File: src/rtl/down_counter.sv
// Loadable down counter with count enable, one-cycle terminal-count pulse and busy flag.
// Define DOWN_COUNTER_RELOAD_EN for auto-reload on terminal count; default is one-shot.
module down_counter #(
    parameter int unsigned WIDTH = 4
) (
    input  logic             clk,
    input  logic             rst,
    input  logic             ld,
    input  logic [WIDTH-1:0] ldvalue,
    input  logic             en,
    output logic [WIDTH-1:0] dout,
    output logic             busy,
    output logic             tc
);

    typedef enum logic [0:0] {StIdle, StRun} state_e;

    localparam logic [WIDTH-1:0] One = {{(WIDTH-1){1'b0}}, 1'b1};

    state_e           state_q, state_d;
    logic [WIDTH-1:0] dout_q, dout_d;
    logic [WIDTH-1:0] reload_q, reload_d;
    logic             tc_q, tc_d;

    always_ff @(posedge clk or negedge rst) begin
        if (!rst) begin
            state_q  <= StIdle;
            dout_q   <= '0;
            reload_q <= '0;
            tc_q     <= 1'b0;
        end else begin
            state_q  <= state_d;
            dout_q   <= dout_d;
            reload_q <= reload_d;
            tc_q     <= tc_d;
        end
    end

    always_comb begin
        state_d  = state_q;
        dout_d   = dout_q;
        reload_d = reload_q;
        tc_d     = 1'b0;
        if (ld) begin
            dout_d   = ldvalue;
            reload_d = ldvalue;
            state_d  = (ldvalue != '0) ? StRun : StIdle;
        end else begin
            unique case (state_q)
                StIdle: ;
                StRun: begin
                    if (en) begin
                        // In RUN dout is always >= 1, so the else branch is the terminal step.
                        if (dout_q > One) begin
                            dout_d = dout_q - One;
                        end else begin
                            tc_d = 1'b1;
`ifdef DOWN_COUNTER_RELOAD_EN
                            dout_d = reload_q;
`else
                            dout_d  = '0;
                            state_d = StIdle;
`endif
                        end
                    end
                end
                default: state_d = StIdle;
            endcase
        end
    end

    assign dout = dout_q;
    assign busy = (state_q == StRun);
    assign tc   = tc_q;

endmodule

File: config.mk
export PLATFORM = asap7
export DESIGN_NAME = down_counter
export DESIGN_NICKNAME = d
export VERILOG_FILES = /design/src/rtl/down_counter.sv
export SDC_FILE = /design/constraint.sdc
export NUM_CORES = 1
export LEC_CHECK = 0
export BUFFER_PORTS_ARGS = -buffer_cell BUFx2_ASAP7_75t_R
export CAP_MARGIN = 15
export CORE_AREA = 2.5 2.5 6.6 6.8
export CORNER = WC
export CTS_BUF_LIST = BUFx8_ASAP7_75t_R
export DETAILED_ROUTE_END_ITERATION = 8
export DIE_AREA = 0 0 9.1 9.3
export HOLD_SLACK_MARGIN = 10.0
export PLACE_DENSITY = 0.49
export REMOVE_ABC_BUFFERS = 1
export SLEW_MARGIN = 20
export SYNTH_ARGS = -nofsm -noshare
export SYNTH_HDL_FRONTEND = slang
export SYNTH_SLANG_ARGS = --single-unit
export TNS_END_PERCENT = 50
File: constraint.sdc
# times in ps, capacitances in fF
create_clock -name clk -period 584 [get_ports clk]
set_clock_uncertainty 10 [all_clocks]
set_input_delay 175.2 -clock clk [delete_from_list [all_inputs] [get_ports clk]]
set_output_delay 175.2 -clock clk [all_outputs]
set_load 0.5 [all_outputs]
File: asap7_excerpts/config.mk
# From asap7/config.mk (excerpt)
# A value set with ?= is a default, which the design's own settings replace.
export DONT_USE_CELLS          = *x1p*_ASAP7* *xp*_ASAP7*
export DONT_USE_CELLS          += SDF* ICG*
export IO_PLACER_H             ?= M4
export IO_PLACER_V             ?= M5
export PLACE_DENSITY ?= 0.60
export MIN_ROUTING_LAYER       ?= M2
export MIN_CLK_ROUTING_LAYER   ?= M4
export MAX_ROUTING_LAYER       ?= M7
File: asap7_excerpts/tech.lef
# From asap7/lef/asap7_tech_1x_201209.lef (excerpt)
LAYER M2
  TYPE ROUTING ;
  DIRECTION HORIZONTAL ;
  WIDTH 0.018 ;
  PITCH 0.045 0.036 ;
END M2
LAYER M3
  TYPE ROUTING ;
  DIRECTION VERTICAL ;
  PITCH 0.036 ;
  WIDTH 0.018 ;
END M3
LAYER M4
  TYPE ROUTING ;
  DIRECTION HORIZONTAL ;
  PITCH 0.048 ;
  WIDTH 0.024 ;
END M4
LAYER M5
  TYPE ROUTING ;
  DIRECTION VERTICAL ;
  PITCH 0.048 ;
  WIDTH 0.024 ;
END M5
LAYER M6
  TYPE ROUTING ;
  DIRECTION HORIZONTAL ;
  PITCH 0.064 ;
  WIDTH 0.032 ;
END M6
LAYER M7
  TYPE ROUTING ;
  DIRECTION VERTICAL ;
  PITCH 0.064 ;
  WIDTH 0.032 ;
  TYPE ROUTING ;
  DIRECTION VERTICAL ;
END M7
# From asap7/lef/asap7sc7p5t_28_R_1x_220121a.lef (excerpt)
SITE asap7sc7p5t
  CLASS CORE ;
  SIZE 0.054 BY 0.270 ;
END asap7sc7p5t
File: asap7_excerpts/setRC.tcl
# From asap7/setRC.tcl (excerpt)
# kohm/um and fF/um, for estimates until the routed wires are extracted.
set_layer_rc -layer M2 -resistance 4.62311E-02 -capacitance 1.84542E-01
set_layer_rc -layer M3 -resistance 3.63251E-02 -capacitance 1.53955E-01
set_layer_rc -layer M4 -resistance 2.03083E-02 -capacitance 1.89434E-01
set_layer_rc -layer M5 -resistance 1.93005E-02 -capacitance 1.71593E-01
set_layer_rc -layer M6 -resistance 1.18619E-02 -capacitance 1.76146E-01
set_layer_rc -layer M7 -resistance 1.25311E-02 -capacitance 1.47030E-01
set_wire_rc -signal -resistance 3.23151E-02 -capacitance 1.73323E-01
set_wire_rc -clock -resistance 5.13971E-02 -capacitance 1.44549E-01
File: asap7_excerpts/cells.lib
/* An excerpt, not the whole library; the values are those that the flow read. Cells: for some kinds
   of gate, the type with the most instances after synthesis of run 1. Some cells of the worst setup
   path after synthesis of run 1 are included. Delay tables are given for some arcs of that path,
   cut to the rows and columns near its slews and loads. Where several tables fit an arc's edges,
   the slowest sets its delay; tables that set no delay on this path are left out. The other tables
   are samples, cut to their first index points. Units and nominal conditions, the same in each
   file, are given once. Other cells, attributes and tables are omitted. */
/* asap7/lib/NLDM/asap7sc7p5t_AO_RVT_SS_nldm_211120.lib.gz */
library (asap7sc7p5t_AO_RVT_SS_nldm_211120) {
  delay_model : table_lookup;
  capacitive_load_unit (1,ff);
  leakage_power_unit : "1pW";
  time_unit : "1ps";
  voltage_unit : "1V";
  nom_temperature : 100;
  nom_voltage : 0.63;
  operating_conditions (PVT_0P63V_100C) {
    process : 1;
    temperature : 100;
    voltage : 0.63;
  }
  lu_table_template (delay_template_7x7_x1) {
    variable_1 : input_net_transition;
    variable_2 : total_output_net_capacitance;
  }
  power_lut_template (power_template_7x7_x1) {
    variable_1 : input_transition_time;
    variable_2 : total_output_net_capacitance;
  }
  cell (AO221x1_ASAP7_75t_R) {
    area : 0.1458;
    leakage_power () {
      value : 1552.65;
    }
    pin (Y) {
      direction : output;
      function : "(A1 * A2) + (B1 * B2) + (C)";
      max_capacitance : 46.08;
      timing () {
        related_pin : "A2";
        timing_sense : positive_unate;
        timing_type : combinational;
        when : "(A1 * !B1 * !B2 * !C)";
        cell_rise (delay_template_7x7_x1) {
          index_1 ("10, 20, 40, 80");
          index_2 ("0.72, 1.44");
          values ( \
            "38.7241, 44.6127", \
            "41.3295, 47.2351", \
            "46.5535, 52.443", \
            "56.0018, 61.9689" \
          );
        }
      }
      internal_power () {
        related_pin : "C";
        when : "(!A1 * !A2 * !B1 * !B2)";
        rise_power (power_template_7x7_x1) {
          index_1 ("5, 10, 20");
          index_2 ("0.72, 1.44, 2.88");
          values ( \
            "0.0803944, 0.0831683, 0.0856545", \
            "0.0791177, 0.0819606, 0.0845403", \
            "0.0761658, 0.0785536, 0.0810671" \
          );
        }
      }
    }
    pin (A1) {
      direction : input;
      capacitance : 0.437155;
      rise_capacitance : 0.434319;
      fall_capacitance : 0.437155;
    }
    pin (A2) {
      direction : input;
      capacitance : 0.404668;
      rise_capacitance : 0.403759;
      fall_capacitance : 0.404668;
    }
    pin (B1) {
      direction : input;
      capacitance : 0.483656;
      rise_capacitance : 0.483545;
      fall_capacitance : 0.483656;
    }
    pin (B2) {
      direction : input;
      capacitance : 0.451061;
      rise_capacitance : 0.451061;
      fall_capacitance : 0.44697;
    }
    pin (C) {
      direction : input;
      capacitance : 0.447895;
      rise_capacitance : 0.443705;
      fall_capacitance : 0.447895;
    }
  }
}
/* asap7/lib/NLDM/asap7sc7p5t_INVBUF_RVT_SS_nldm_220122.lib.gz */
library (asap7sc7p5t_INVBUF_RVT_SS_nldm_211120) {
  cell (INVx1_ASAP7_75t_R) {
    area : 0.04374;
    leakage_power () {
      value : 707.158;
    }
    pin (Y) {
      direction : output;
      function : "!A";
      max_capacitance : 46.08;
    }
    pin (A) {
      direction : input;
      capacitance : 0.578766;
      rise_capacitance : 0.578766;
      fall_capacitance : 0.578112;
    }
  }
}
/* asap7/lib/NLDM/asap7sc7p5t_OA_RVT_SS_nldm_211120.lib.gz */
library (asap7sc7p5t_OA_RVT_SS_nldm_211120) {
  lu_table_template (delay_template_7x7_x1) {
    variable_1 : input_net_transition;
    variable_2 : total_output_net_capacitance;
  }
  cell (OA21x2_ASAP7_75t_R) {
    area : 0.10206;
    pin (Y) {
      direction : output;
      function : "(A1 * B) + (A2 * B)";
      max_capacitance : 92.16;
      timing () {
        related_pin : "B";
        timing_sense : positive_unate;
        timing_type : combinational;
        when : "(A1 * !A2)";
        cell_rise (delay_template_7x7_x1) {
          index_1 ("10, 20");
          index_2 ("1.44, 2.88");
          values ( \
            "32.7354, 38.5181", \
            "35.238, 41.0318" \
          );
        }
      }
    }
    pin (A1) {
      direction : input;
      capacitance : 0.513005;
      rise_capacitance : 0.508331;
      fall_capacitance : 0.513005;
    }
    pin (A2) {
      direction : input;
      capacitance : 0.542924;
      rise_capacitance : 0.542924;
      fall_capacitance : 0.542145;
    }
    pin (B) {
      direction : input;
      capacitance : 0.531608;
      rise_capacitance : 0.531608;
      fall_capacitance : 0.525547;
    }
  }
}
/* asap7/lib/NLDM/asap7sc7p5t_SEQ_RVT_SS_nldm_220123.lib */
library (asap7sc7p5t_SEQ_RVT_SS_nldm_220123) {
  power_lut_template (passive_power_template_7x1) {
    variable_1 : input_transition_time;
  }
  cell (DFFASRHQNx1_ASAP7_75t_R) {
    area : 0.37908;
    leakage_power () {
      value : 4004.39;
    }
    pin (QN) {
      direction : output;
      function : "IQN";
      max_capacitance : 46.08;
    }
    pin (CLK) {
      direction : input;
      capacitance : 0.433982;
      rise_capacitance : 0.433982;
      fall_capacitance : 0.433396;
      internal_power () {
        when : "(!D * !RESETN * !SETN * !QN)";
        rise_power (passive_power_template_7x1) {
          index_1 ("5, 10, 20");
          values ( \
            "0.212268, 0.210696, 0.208206" \
          );
        }
      }
    }
    pin (D) {
      direction : input;
      capacitance : 0.527811;
      rise_capacitance : 0.527811;
      fall_capacitance : 0.521693;
    }
    pin (RESETN) {
      direction : input;
      capacitance : 0.704025;
      rise_capacitance : 0.704025;
      fall_capacitance : 0.701066;
    }
    pin (SETN) {
      direction : input;
      capacitance : 1.02641;
      rise_capacitance : 1.02641;
      fall_capacitance : 1.0259;
    }
    ff (IQN,IQNN) {
      clear : "!SETN";
      clocked_on : "CLK";
      next_state : "!D";
      preset : "!RESETN";
    }
  }
}
/* asap7/lib/NLDM/asap7sc7p5t_SIMPLE_RVT_SS_nldm_211120.lib.gz */
library (asap7sc7p5t_SIMPLE_RVT_SS_nldm_211120) {
  lu_table_template (delay_template_7x7_x1) {
    variable_1 : input_net_transition;
    variable_2 : total_output_net_capacitance;
  }
  cell (AND4x1_ASAP7_75t_R) {
    area : 0.10206;
    pin (Y) {
      direction : output;
      function : "(A * B * C * D)";
      max_capacitance : 46.08;
      timing () {
        related_pin : "B";
        timing_sense : positive_unate;
        timing_type : combinational;
        cell_rise (delay_template_7x7_x1) {
          index_1 ("5, 10, 20");
          index_2 ("0.72, 1.44, 2.88");
          values ( \
            "41.2075, 47.7128, 58.716", \
            "42.3584, 48.8892, 59.8913", \
            "44.5637, 51.158, 62.1317" \
          );
        }
      }
    }
    pin (A) {
      direction : input;
      capacitance : 0.553061;
      rise_capacitance : 0.552403;
      fall_capacitance : 0.553061;
    }
    pin (B) {
      direction : input;
      capacitance : 0.510941;
      rise_capacitance : 0.510941;
      fall_capacitance : 0.502132;
    }
    pin (C) {
      direction : input;
      capacitance : 0.507309;
      rise_capacitance : 0.507309;
      fall_capacitance : 0.496968;
    }
    pin (D) {
      direction : input;
      capacitance : 0.526481;
      rise_capacitance : 0.526481;
      fall_capacitance : 0.514802;
    }
  }
}
# Yosys cells after proc, flatten, opt, wreduce, memory -nomap -nowiden
# Index checks and enable logic that the tools add are counted.
[word_totals]
in_bits = 8
wordCells = 22
output_inout_bits = 6
reg_bits = 6
[classes]
n_addsub = 1
magnitude_cmp = 1
reduce_logical = 4
n_mux = 13
[op_table]
columns = ["cell", "n"]
rows = [
  ["4-bit 2-to-1 mux", 4],
  ["1-bit 2-to-1 mux", 9],
  ["4-bit by 1-bit greater-than comparator with 1-bit output, second input constant", 1],
  ["2-bit nonzero test", 2],
  ["4-bit nonzero test", 1],
  ["4-bit by 1-bit subtractor with 4-bit output, second input constant", 1],
  ["2-bit AND reduction", 1],
]

# Logic depth before layout (Yosys ltp)
# Gate-level depths: netlist of run 1.
[logic_depth]
ltp_word = 5
ltp_mapped = 4

# Least setup slack after synthesis of run 1
# No wires, ideal clock.
[synth_timing]
path_type = "input-to-reg"
start = "input en"
end = "register dout_q[2] (netlist: dout[2])"
required_ps = 539.9
path_stages = 3
setup_slack_ps = 244.6
arrival_time_ps = 295.3
setup_ps = 34.1
path_buffers = 0
path_cell_list = "AND4x1 > AO221x1 > OA21x2"
[synth_via]
elab_chain_cells = 2
[synth_lines]
columns = ["item", "line", "rtl"]
rows = [
  ["from (decl)", "10", "input logic en,"],
  ["2-bit nonzero test (no line)", "--", ""],
  ["2-bit AND reduction (no line)", "--", ""],
  ["to (signal assigned)", "33", "dout_q <= dout_d;"],
  ["to (decl)", "21", "logic [WIDTH-1:0] dout_q, dout_d;"],
]
# No other way between the ends.
# A chain may end at the register's enable or synchronous reset.

# Worst setup path in the final report of run 1
[layout_timing]
start = "register state_q (netlist: busy)"
end = "output busy"
[layout_lines]
columns = ["item", "line", "rtl"]
rows = [
  ["from (decl)", "20", "state_e state_q, state_d;"],
  ["from (signal assigned)", "27", "state_q <= StIdle;"],
  ["from (signal assigned)", "32", "state_q <= state_d;"],
  ["to (decl)", "12", "output logic busy,"],
]
# No word-level cell between the ends.

# The excerpt's cells in the synthesized netlist of run 1
[synth_cells_by_type]
columns = ["cell_type", "n", "total_area_um2"]
rows = [
  ["DFFASRHQNx1", 6, 2.274],
  ["INVx1", 6, 0.262],
  ["AO221x1", 3, 0.437],
  ["AND4x1", 3, 0.306],
  ["OA21x2", 1, 0.102],
  ["other types (11)", 15, 1.356],
  ["all cells", 34, 4.738],
]

# Slew, load and delay along the worst setup path after synthesis of run 1
# No wires, ideal clock.
[synth_launch]
path_type = "input-to-reg"
input_arrival_ps = 175.2
[synth_arcs]
columns = ["cell_type", "pins", "edge_in_out", "input_transition_ps", "fanout", "load_cap_fF", "arc_delay_ps"]
rows = [
  ["AND4x1", "B to Y", "rise to rise", 0.0, 2, 1.36, 45.8],
  ["AO221x1", "A2 to Y", "rise to rise", 32.1, 1, 0.53, 42.9],
  ["OA21x2", "B to Y", "rise to rise", 19.0, 1, 0.53, 31.3],
]
[synth_capture]
arrival_time_ps = 295.3
required_ps = 539.9
setup_slack_ps = 244.6

==> results of run 1 <==
==> per-stage QoR <==
stage                     instance area, um^2  hold slack, ps
after floorplan                          4.96            95.6
after global placement                   6.78            99.8
after detailed placement                 6.78             102
after CTS                                7.30             102
after global routing                     7.30             105
final                                    7.30             101
==> cell type report <==
class	count	area (um^2)	area share
Clock buffer	3	0.525	0.0719
Sequential cell	6	2.27	0.311
Inverter	9	0.481	0.0659
Timing Repair Buffer	13	0.948	0.130
Multi-Input combinational cell	18	1.94	0.265
Tap cell	30	0.875	0.120
Tie cell	6	0.262	0.0359
==> registers in the layout, indices dropped and copies added, names as in the netlist <==
signal,count
tc,1
busy,1
dout,4
==> tightest hold or removal path: stages (launching register included) <==
cell	delay, ps
DFFASRHQNx1	81
INVx1	18
AO22x1	31
==> where the power goes <==
group          internal, uW  switching [uW]  leakage, uW
Combinational          3.29            3.11       0.0378
Clock                  13.5            3.57      0.00990
Sequential             8.60           0.910       0.0142
==> per-layer routing <==
layer / track usage / vias to the layer above / routed length [um]
M3: 0.0361 / 28 / 57
M6: 0 / 0 / 0
M7: 0 / - / 0
M2: 0.0282 / 221 / 34
M4: 0.0189 / 9 / 21
M1: - / 157 / -
M5: 0.0134 / 0 / 13
==> path summary, 6_finish.rpt <==
| kind | from | end | slack, ps | cells past startpoint |
|---|---|---|---|---|
| max | busy | busy | 172 | 2 |
| min | dout[3] | dout[3] | 101 | 2 |
| max reg2reg | dout[1] | dout[2] | 269 | 4 |
| min reg2reg | dout[3] | dout[3] | 101 | 2 |
| max in group asynchronous | rst | dout[2] | 448 | 1 |
| min in group asynchronous | rst | dout[0] | 104 | 1 |
==> logic make-up (layout without fill, tap and decap cells) <==
family          count (synthesis)  after routing
compound gates                  8              8
simple gates                   10             10
flops                           6              6
other cells                     1              6
buf+inv                         9             25
==> synthesized netlist by cell type (all sizes together) <==
master     instances  area (um^2)
NAND2              1       0.0875
NOR2               1       0.0875
OA211              2        0.233
TIEHI              1       0.0437
AND2               1       0.0875
AO21               1       0.0875
AND4               3        0.306
INV                9        0.481
AO221              3        0.437
DFFASRHQN          6         2.27
AO22               1        0.131
AND3               2        0.175
OA21               1        0.102
OR4                2        0.204
==> results.yml, run 1 <==
synth:
  syn_inst: 34
  synthSimpleGateAreaFrac: 0.200
  synth.cell_area_um2: 4.74
  syn_avg_cell_area_um2: 0.139
  synth_cell_types: 16
  ys_seq_area_frac: 0.480
  synth-xor-area-share: 0
  synth.ff_latch_count: 6
  synthAdderAreaFrac: 0
  synth_comb_area_leader: "compound AO/OA/AOI/OAI gates"
  synth_compound_area_frac: 0.209
  yosysWarnings: 1
timing:
  setup_viol: 0
  fin_tns_setup_ps: 0
  tightest_slew_ps: 74.5
  setup_slack_ps: 172
  drv_slew: 0
  rsz0062_at_grt: "false"
  max_slew_margin: 0.767
  min_period_over_period: 0.706
  hold_violations: 0
  fmax_ghz: 2.42
  finalCriticalPeriod_ps: 412
cts:
  clockBufferDepth: 2
  cts.sinks: 6
  cts_tree: "built"
  path_clk_slew_ps: 14
  postCtsHoldBufs: 0
  clk_latency_ps: 58
  h-tree-depth: 1
  cts_resized: 0
  cts_root_buf: "BUFx8"
  cts_setup_buffers: 0
  cts_buffers: 3
cells_and_area:
  mostFrequentLayoutCells: "BUFx2, INVx1, DFFASRHQNx1, TIEHIx1"
  fin_util: 0.445
  drive_gt1_frac: 0.418
  final_common_cell: "BUFx2"
  fill_cells: 97
  final_cells: 85
  nets: 65
  antenna_cells: 0
  area_growth_pct: 54.1
die:
  rows: 15
  design.core.area_um2: 16.4
  dieArea_um2: 84.6
  initial_core_util: 0.289
  ios: 14
  die_h_um: 9.30
  die_x_um: 9.10
route:
  post_drt_via_cell_ratio: 4.88
  drt_iter0_drc: 27
  ant_nets: 0
  via_count: 415
  first_pass_iters: 2
  wl_per_cell_um: 1.49
  drc_errors: 0
  drt_wl_total_um: 127
power_and_ir_drop:
  p_leak_uw: 0.0619
  ir_worst_vdd_v: 0.00152
  powerDensity_nw_per_um2: 4530
  power_uw: 33.1
grt:
  track_usage: 0.0194
  grt_pass1_wl_um: 199
  grt_pass1_vias: 417
  grt_overflow_total: 0
  grt_max_degree: 8
outcome:
  status: "complete, no violations"
setup_path:
  path_buf_inv: 2
  worstPathRequired_ps: 399
  cp_data_arrival_time_ps: 227
  crit_path_end_kind: "primary output"
  startpoint_type: "register"
  cpLargestDelayFamily: "flip-flops"
  crit_path_max_fanout: 6
  criticalPathCategory: "reg -> out"
  slowest_delay_ps: 113
  cpMaxStageDelayCell: "DFFASRHQNx1"
  crit_chain: "INVx5 > BUFx2"
place:
  place_congestion: 0.508
  io_buffer_count: 13
  post-dp-hpwl_um: 112
  dpl_worst_slack_ps: 198
  place_inst: 82
job:
  drv_cap: 0
min_path:
  hold_path.class: "reg -> reg"
(Power assumes the default switching activity.)
==> run 2: changes to the inputs <==
--- a/config.mk
+++ b/config.mk
@@ -5,15 +5,16 @@
 export SDC_FILE = /design/constraint.sdc
 export NUM_CORES = 1
 export LEC_CHECK = 0
+export ABC_AREA = 1
 export BUFFER_PORTS_ARGS = -buffer_cell BUFx2_ASAP7_75t_R
 export CAP_MARGIN = 15
-export CORE_AREA = 2.5 2.5 6.6 6.8
+export CORE_MARGIN = 2.5
+export CORE_UTILIZATION = 32
 export CORNER = WC
 export CTS_BUF_LIST = BUFx8_ASAP7_75t_R
 export DETAILED_ROUTE_END_ITERATION = 8
-export DIE_AREA = 0 0 9.1 9.3
 export HOLD_SLACK_MARGIN = 10.0
-export PLACE_DENSITY = 0.49
+export PLACE_DENSITY = 0.53
 export REMOVE_ABC_BUFFERS = 1
 export SLEW_MARGIN = 20
 export SYNTH_ARGS = -nofsm -noshare
==> constraint.sdc (replaced) <==
# times in ps, capacitances in fF
create_clock -name clk -period 340 [get_ports clk]
set_clock_uncertainty 10 [all_clocks]
set_input_delay 102 -clock clk [delete_from_list [all_inputs] [get_ports clk]]
set_output_delay 102 -clock clk [all_outputs]
set_load 0.5 [all_outputs]
==> run 2 against run 1 <==
  * The run now ends with negative setup slack unresolved
  * Critical path depth is the same
  * Final cell count grew 15%
  * Hold slack lost 69 ps
  * Register-to-register slack lost 240 ps
  * Total power grew 99%
  * Wire length grew 1.6%
  * Clock power grew 74%
  * Clock-buffer cell count is the same
  * Sequential power grew 82%
  * Sequential share of layout area shrank 5.6 points
  * First-iteration DRC count shrank 63%
  * Critical endpoint is now dout[2]
  * Largest cell class is now multi-input combinational cells
==> results.yml, run 2 <==
cells_and_area:
  area_growth_pct: 41.7
  largest_reg_flops: 4
  drive_gt1_frac: 0.471
  fin_util: 0.504
  multiInputGateArea_um2: 3.15
  regArea_um2: 2.27
  nets: 78
  final_common_cell: "BUFx2"
  fill_cells: 100
  antenna_cells: 0
  mostFrequentLayoutCells: "BUFx2, OAI21x1, DFFASRHQNx1, TIEHIx1"
grt:
  grt_max_degree: 7
  grt_pass1_wl_um: 208
  grt_overflow_total: 0
  grt_pass1_vias: 424
  track_usage: 0.0194
timing:
  rsz0062_at_grt: "true"
  finalCriticalPeriod_ps: 342
  fmax_ghz: 2.93
  whs_ps: 31.7
  max_slew_margin: 0.810
  setup_viol: 1
  tightest_slew_ps: 60.9
  hold_violations: 0
  min_period_over_period: 1.01
  drv_slew: 0
  setup_slack_ps: -1.84
outcome:
  status: "finished with violations"
  violations: "negative setup slack"
route:
  drt_iter0_drc: 10
  first_pass_iters: 2
  ant_nets: 0
  via_count: 441
  wl_per_cell_um: 1.32
  post_drt_via_cell_ratio: 4.50
  drt_wl_total_um: 129
  drc_errors: 0
cts:
  cts_root_buf: "BUFx8"
  postCtsHoldBufs: 0
  clk_latency_ps: 58
  cts.sinks: 6
  clockBufferDepth: 2
  cts_buffers: 3
  cts_tree: "built"
  h-tree-depth: 1
  path_clk_slew_ps: 14
synth:
  syn_avg_cell_area_um2: 0.143
  synth_top_area_frac: 0.361
  yosysWarnings: 1
  syn_inst: 44
  synth.ff_latch_count: 6
  ys_seq_area_frac: 0.361
  synth_top_flop_cell: "DFFASRHQNx1"
  synth_cell_types: 19
  synth-async-reset-ratio: 1.00
  synth_top_area_cell: "DFFASRHQNx1"
  synth_commonest_cells: "DFFASRHQNx1, OAI21x1, INVx2, NAND2x1, INVx1"
  synth.cell_area_um2: 6.30
  synthTopCellsByArea: "DFFASRHQNx1, OAI21x1, NAND2x1"
place:
  io_buffer_count: 13
  post-dp-hpwl_um: 114
  place_congestion: 0.480
power_and_ir_drop:
  ir_worst_vdd_v: 0.00200
  p_leak_uw: 0.0792
  powerDensity_nw_per_um2: 7390
setup_path:
  crit_path_end_kind: "primary output"
  crit_path_max_fanout: 4
  criticalPathCategory: "reg -> out"
  worstPathRequired_ps: 228
  startpoint_type: "register"
  cp_data_arrival_time_ps: 230
min_path:
  hold_path.class: "in -> async"
die:
  initial_core_util: 0.356
  design.core.area_um2: 17.7
  die_h_um: 9.44
  dieArea_um2: 89.0
  die_x_um: 9.44
  rows: 15
  ios: 14
job:
  drv_cap: 0
-- run 2: cell count changes after synthesis, moves of 2 or more --
cell,change
AO221x1,-3
AND4x1,-3
AOI21x1,+2
OR4x1,-2
OA211x2,-2
NAND2x1,+4
INVx1,-3
NAND3x1,+2
AO21x2,+2
AND3x1,-2
OAI21x1,+6
INVx2,+3
-- run 2: report_power, final --
group | internal, uW | switching, uW
logic | 8.42 | 10.4
clock network | 23.3 | 6.41
registers | 15.5 | 1.84
total | 47.2 | 18.7
-- run 2: logic make-up (layout without fill, tap and decap cells) --
logic type | count (synthesis) | after routing | synth area share
other cells | 1 | 6 | 0.00694
simple gates | 14 | 14 | 0.275
compound gates | 13 | 13 | 0.225
buf+inv | 10 | 29 | 0.132
flops | 6 | 6 | 0.361
-- run 2: critical path, stage by stage (launching register included) --
cell and delay [ps]:
DFFASRHQNx1 104, INVx2 35, BUFx3 33
-- run 2: final timing paths --
path                       slack, ps       to  depth (start not counted)  startpoint
setup / recovery                  -2  dout[2]                          2     dout[2]
hold / removal                    32       tc                          1         rst
setup reg to reg                  32     busy                          5     dout[1]
hold reg to reg                  102       tc                          2        busy
max in group asynchronous        277  dout[0]                          1         rst
min in group clk                  71     busy                          3  ldvalue[2]
-- run 2: layout make-up --
| cell class | count | area share |
|---|---|---|
| inverter | 9 | 0.0637 |
| tie | 6 | 0.0294 |
| multi-input combinational | 27 | 0.353 |
| sequential | 6 | 0.255 |
| clock buffer | 3 | 0.0588 |
| tap | 30 | 0.0980 |
| timing repair buffer | 17 | 0.142 |
-- run 2: routing by layer --
layer / vias to the layer above / global-route usage / wire length, um / part of all wire
M3: 26 / 0.0283 / 48 / 0.37
M2: 224 / 0.0403 / 50 / 0.39
M1: 182 / - / - / -
M4: 9 / 0.0187 / 20 / 0.16
M6: 0 / 0 / 0 / 0
M5: 0 / 0.0102 / 9 / 0.070
M7: - / 0 / 0 / 0
-- run 2: metrics by stage --
stage | TNS [ps] | worst slack, ps | power (uW) | std cells | instance area, um^2
6_report | -1.84 | -1.84 | 65.9 | 98 | 8.92
2_1_floorplan | 0 | 50.4 | 29.5 | 48 | 6.25
3_5_place_dp | 0 | 38.0 | 35.9 | 93 | 8.22
3_3_place_gp | 0 | 39.9 | 35.9 | 93 | 8.22
4_1_cts | -11.0 | -5.94 | 66.5 | 97 | 8.85
5_1_grt | -8.53 | -8.53 | 68.2 | 98 | 8.92
-- run 2: repair_timing --
| item | 4_1_cts | 5_1_grt |
|---|---|---|
| endpoints found under the setup margin | 3 | 2 |
| pin swaps | 0 | 0 |
| gates resized for setup | 2 | 0 |
| cloned | 0 | 0 |
| setup buffers | 1 | 1 |
==> run 3: changes to the inputs <==
--- a/config.mk
+++ b/config.mk
@@ -6,7 +6,7 @@
 export NUM_CORES = 1
 export LEC_CHECK = 0
 export ABC_AREA = 1
-export BUFFER_PORTS_ARGS = -buffer_cell BUFx2_ASAP7_75t_R
+export BUFFER_PORTS_ARGS = -buffer_cell BUFx3_ASAP7_75t_R
 export CAP_MARGIN = 15
 export CORE_MARGIN = 2.5
 export CORE_UTILIZATION = 32
@@ -16,6 +16,7 @@
 export HOLD_SLACK_MARGIN = 10.0
 export PLACE_DENSITY = 0.53
 export REMOVE_ABC_BUFFERS = 1
+export SKIP_CTS_REPAIR_TIMING = 1
 export SLEW_MARGIN = 20
 export SYNTH_ARGS = -nofsm -noshare
 export SYNTH_HDL_FRONTEND = slang
==> run 3 against run 2 <==
  * The flow still finishes with violations (negative setup slack)
  * Combinational power about the same
  * Via count up 1.6%
  * Highest routed layer unchanged
  * Wire length fell by 1.6%
  * Cell area up 0.16%
  * Non-clock buffer count shrank 2
  * Worst setup slack got worse by 2.9 ps
  * Register-to-register slack worse by 3 ps
  * Sequential share of layout area is essentially flat
  * Largest cell class unchanged
  * Final cell count is 2.0% lower
  * Critical path depth did not move
==> results.yml, run 3 (synthesized netlist as in run 2, its figures left out) <==
outcome:
  status: "finished with violations"
  violations: "negative setup slack"
timing:
  setup_slack_ps: -4.74
  min_period_over_period: 1.01
  finalCriticalPeriod_ps: 345
  fmax_ghz: 2.90
  setup_viol: 2
  hold_violations: 0
  drv_slew: 0
  max_slew_margin: 0.794
  rsz0062_at_grt: "true"
  tightest_slew_ps: 66.0
place:
  post-dp-hpwl_um: 113
  place_inst: 92
  place_congestion: 0.463
  dpl_worst_slack_ps: 33.6
  io_buffer_count: 13
power_and_ir_drop:
  power_uw: 66.7
  ir_worst_vdd_v: 0.00249
  p_leak_uw: 0.0831
  powerDensity_nw_per_um2: 7460
setup_path:
  crit_path_max_fanout: 3
  startpoint_type: "register"
  r2r_start: "dout[1]"
  worstPathRequired_ps: 228
  slowest_delay_ps: 108
  r2r_end: "busy"
  crit_chain: "INVx2 > BUFx3"
  rr_worst_depth: 5
  criticalPathCategory: "reg -> out"
  cpMaxStageDelayCell: "DFFASRHQNx1"
  critPathLaunch: "busy"
  crit_path_end_kind: "primary output"
  cp_data_arrival_time_ps: 233
  crit_end: "busy"
  ff2ff_setup_slack_ps: 29
min_path:
  hold_path.class: "in -> async"
cells_and_area:
  fin_util: 0.505
  mostFrequentLayoutCells: "BUFx3, OAI21x1, DFFASRHQNx1, TIEHIx1"
  drive_gt1_frac: 0.455
  antenna_cells: 0
  area_growth_pct: 41.9
  nets: 76
  final_common_cell: "BUFx3"
  final_cells: 96
  largest_reg_flops: 4
grt:
  grt_pass1_wl_um: 208
  grt_overflow_total: 0
  grt_max_degree: 7
  grt_pass1_vias: 437
  track_usage: 0.0196
cts:
  clockBufferDepth: 2
  path_clk_slew_ps: 14
  cts_root_buf: "BUFx8"
  cts_tree: "built"
  clk_latency_ps: 58
  cts.sinks: 6
  cts_buffers: 3
  h-tree-depth: 1
route:
  maxUsedRoutingLayer: "M5"
  wl_m3_um: 50
  first_pass_iters: 2
  post_drt_via_cell_ratio: 4.67
  drt_iter0_drc: 13
  m2_length_um: 47
  wl_m4_um: 18
  via_count: 448
  ant_nets: 0
  drc_errors: 0
  drt_wl_total_um: 127
  wl_per_cell_um: 1.32
die:
  die_h_um: 9.44
  die_x_um: 9.44
  design.core.area_um2: 17.7
  ios: 14
  dieArea_um2: 89.0
  initial_core_util: 0.356
  rows: 15
job:
  drv_cap: 0
[run 3: worst min-delay path by stage]
stage	depth (start not counted)	from	end
floorplan	0	rst	busy
global placement	1	rst	tc
detailed placement	1	rst	tc
CTS	1	rst	tc
global route	1	rst	dout[2]
finish	1	rst	tc
[run 3: power by group]
part           internal, uW  switching, uW
Clock                  23.3           6.73
Combinational          8.92           10.2
Sequential             15.5           1.96
Total                  47.7           18.9
[run 3: stage by stage]
step / hold slack [ps] / setup TNS, ps / cell area, um^2
after floorplan: 63.8 / 0 / 6.25
after global placement: 88.0 / 0 / 8.34
after detailed placement: 88.0 / 0 / 8.34
after CTS: 26.8 / -22.1 / 8.86
after global routing: 26.8 / -19.3 / 8.94
final: 26.2 / -4.78 / 8.94
[run 3: layer usage]
layer | vias up | global-route usage
M3 | 30 | 0.0307
M2 | 229 | 0.0363
M6 | 0 | 0
M7 | - | 0
M5 | 0 | 0.0129
M1 | 178 | -
M4 | 11 | 0.0183
[run 3: final cells by class]
cell class,count,area (um^2)
Clock buffer,3,0.525
Tie cell,6,0.262
Inverter,9,0.569
Fill cell,96,8.78
Sequential cell,6,2.27
Multi-Input combinational cell,27,3.15
Tap cell,30,0.875
Timing Repair Buffer,15,1.28
[run 3: critical path: cells and delay by family, from the launching register on]
family / cells / cell delay (ps)
buf+inv: 2 / 67
flops: 1 / 108
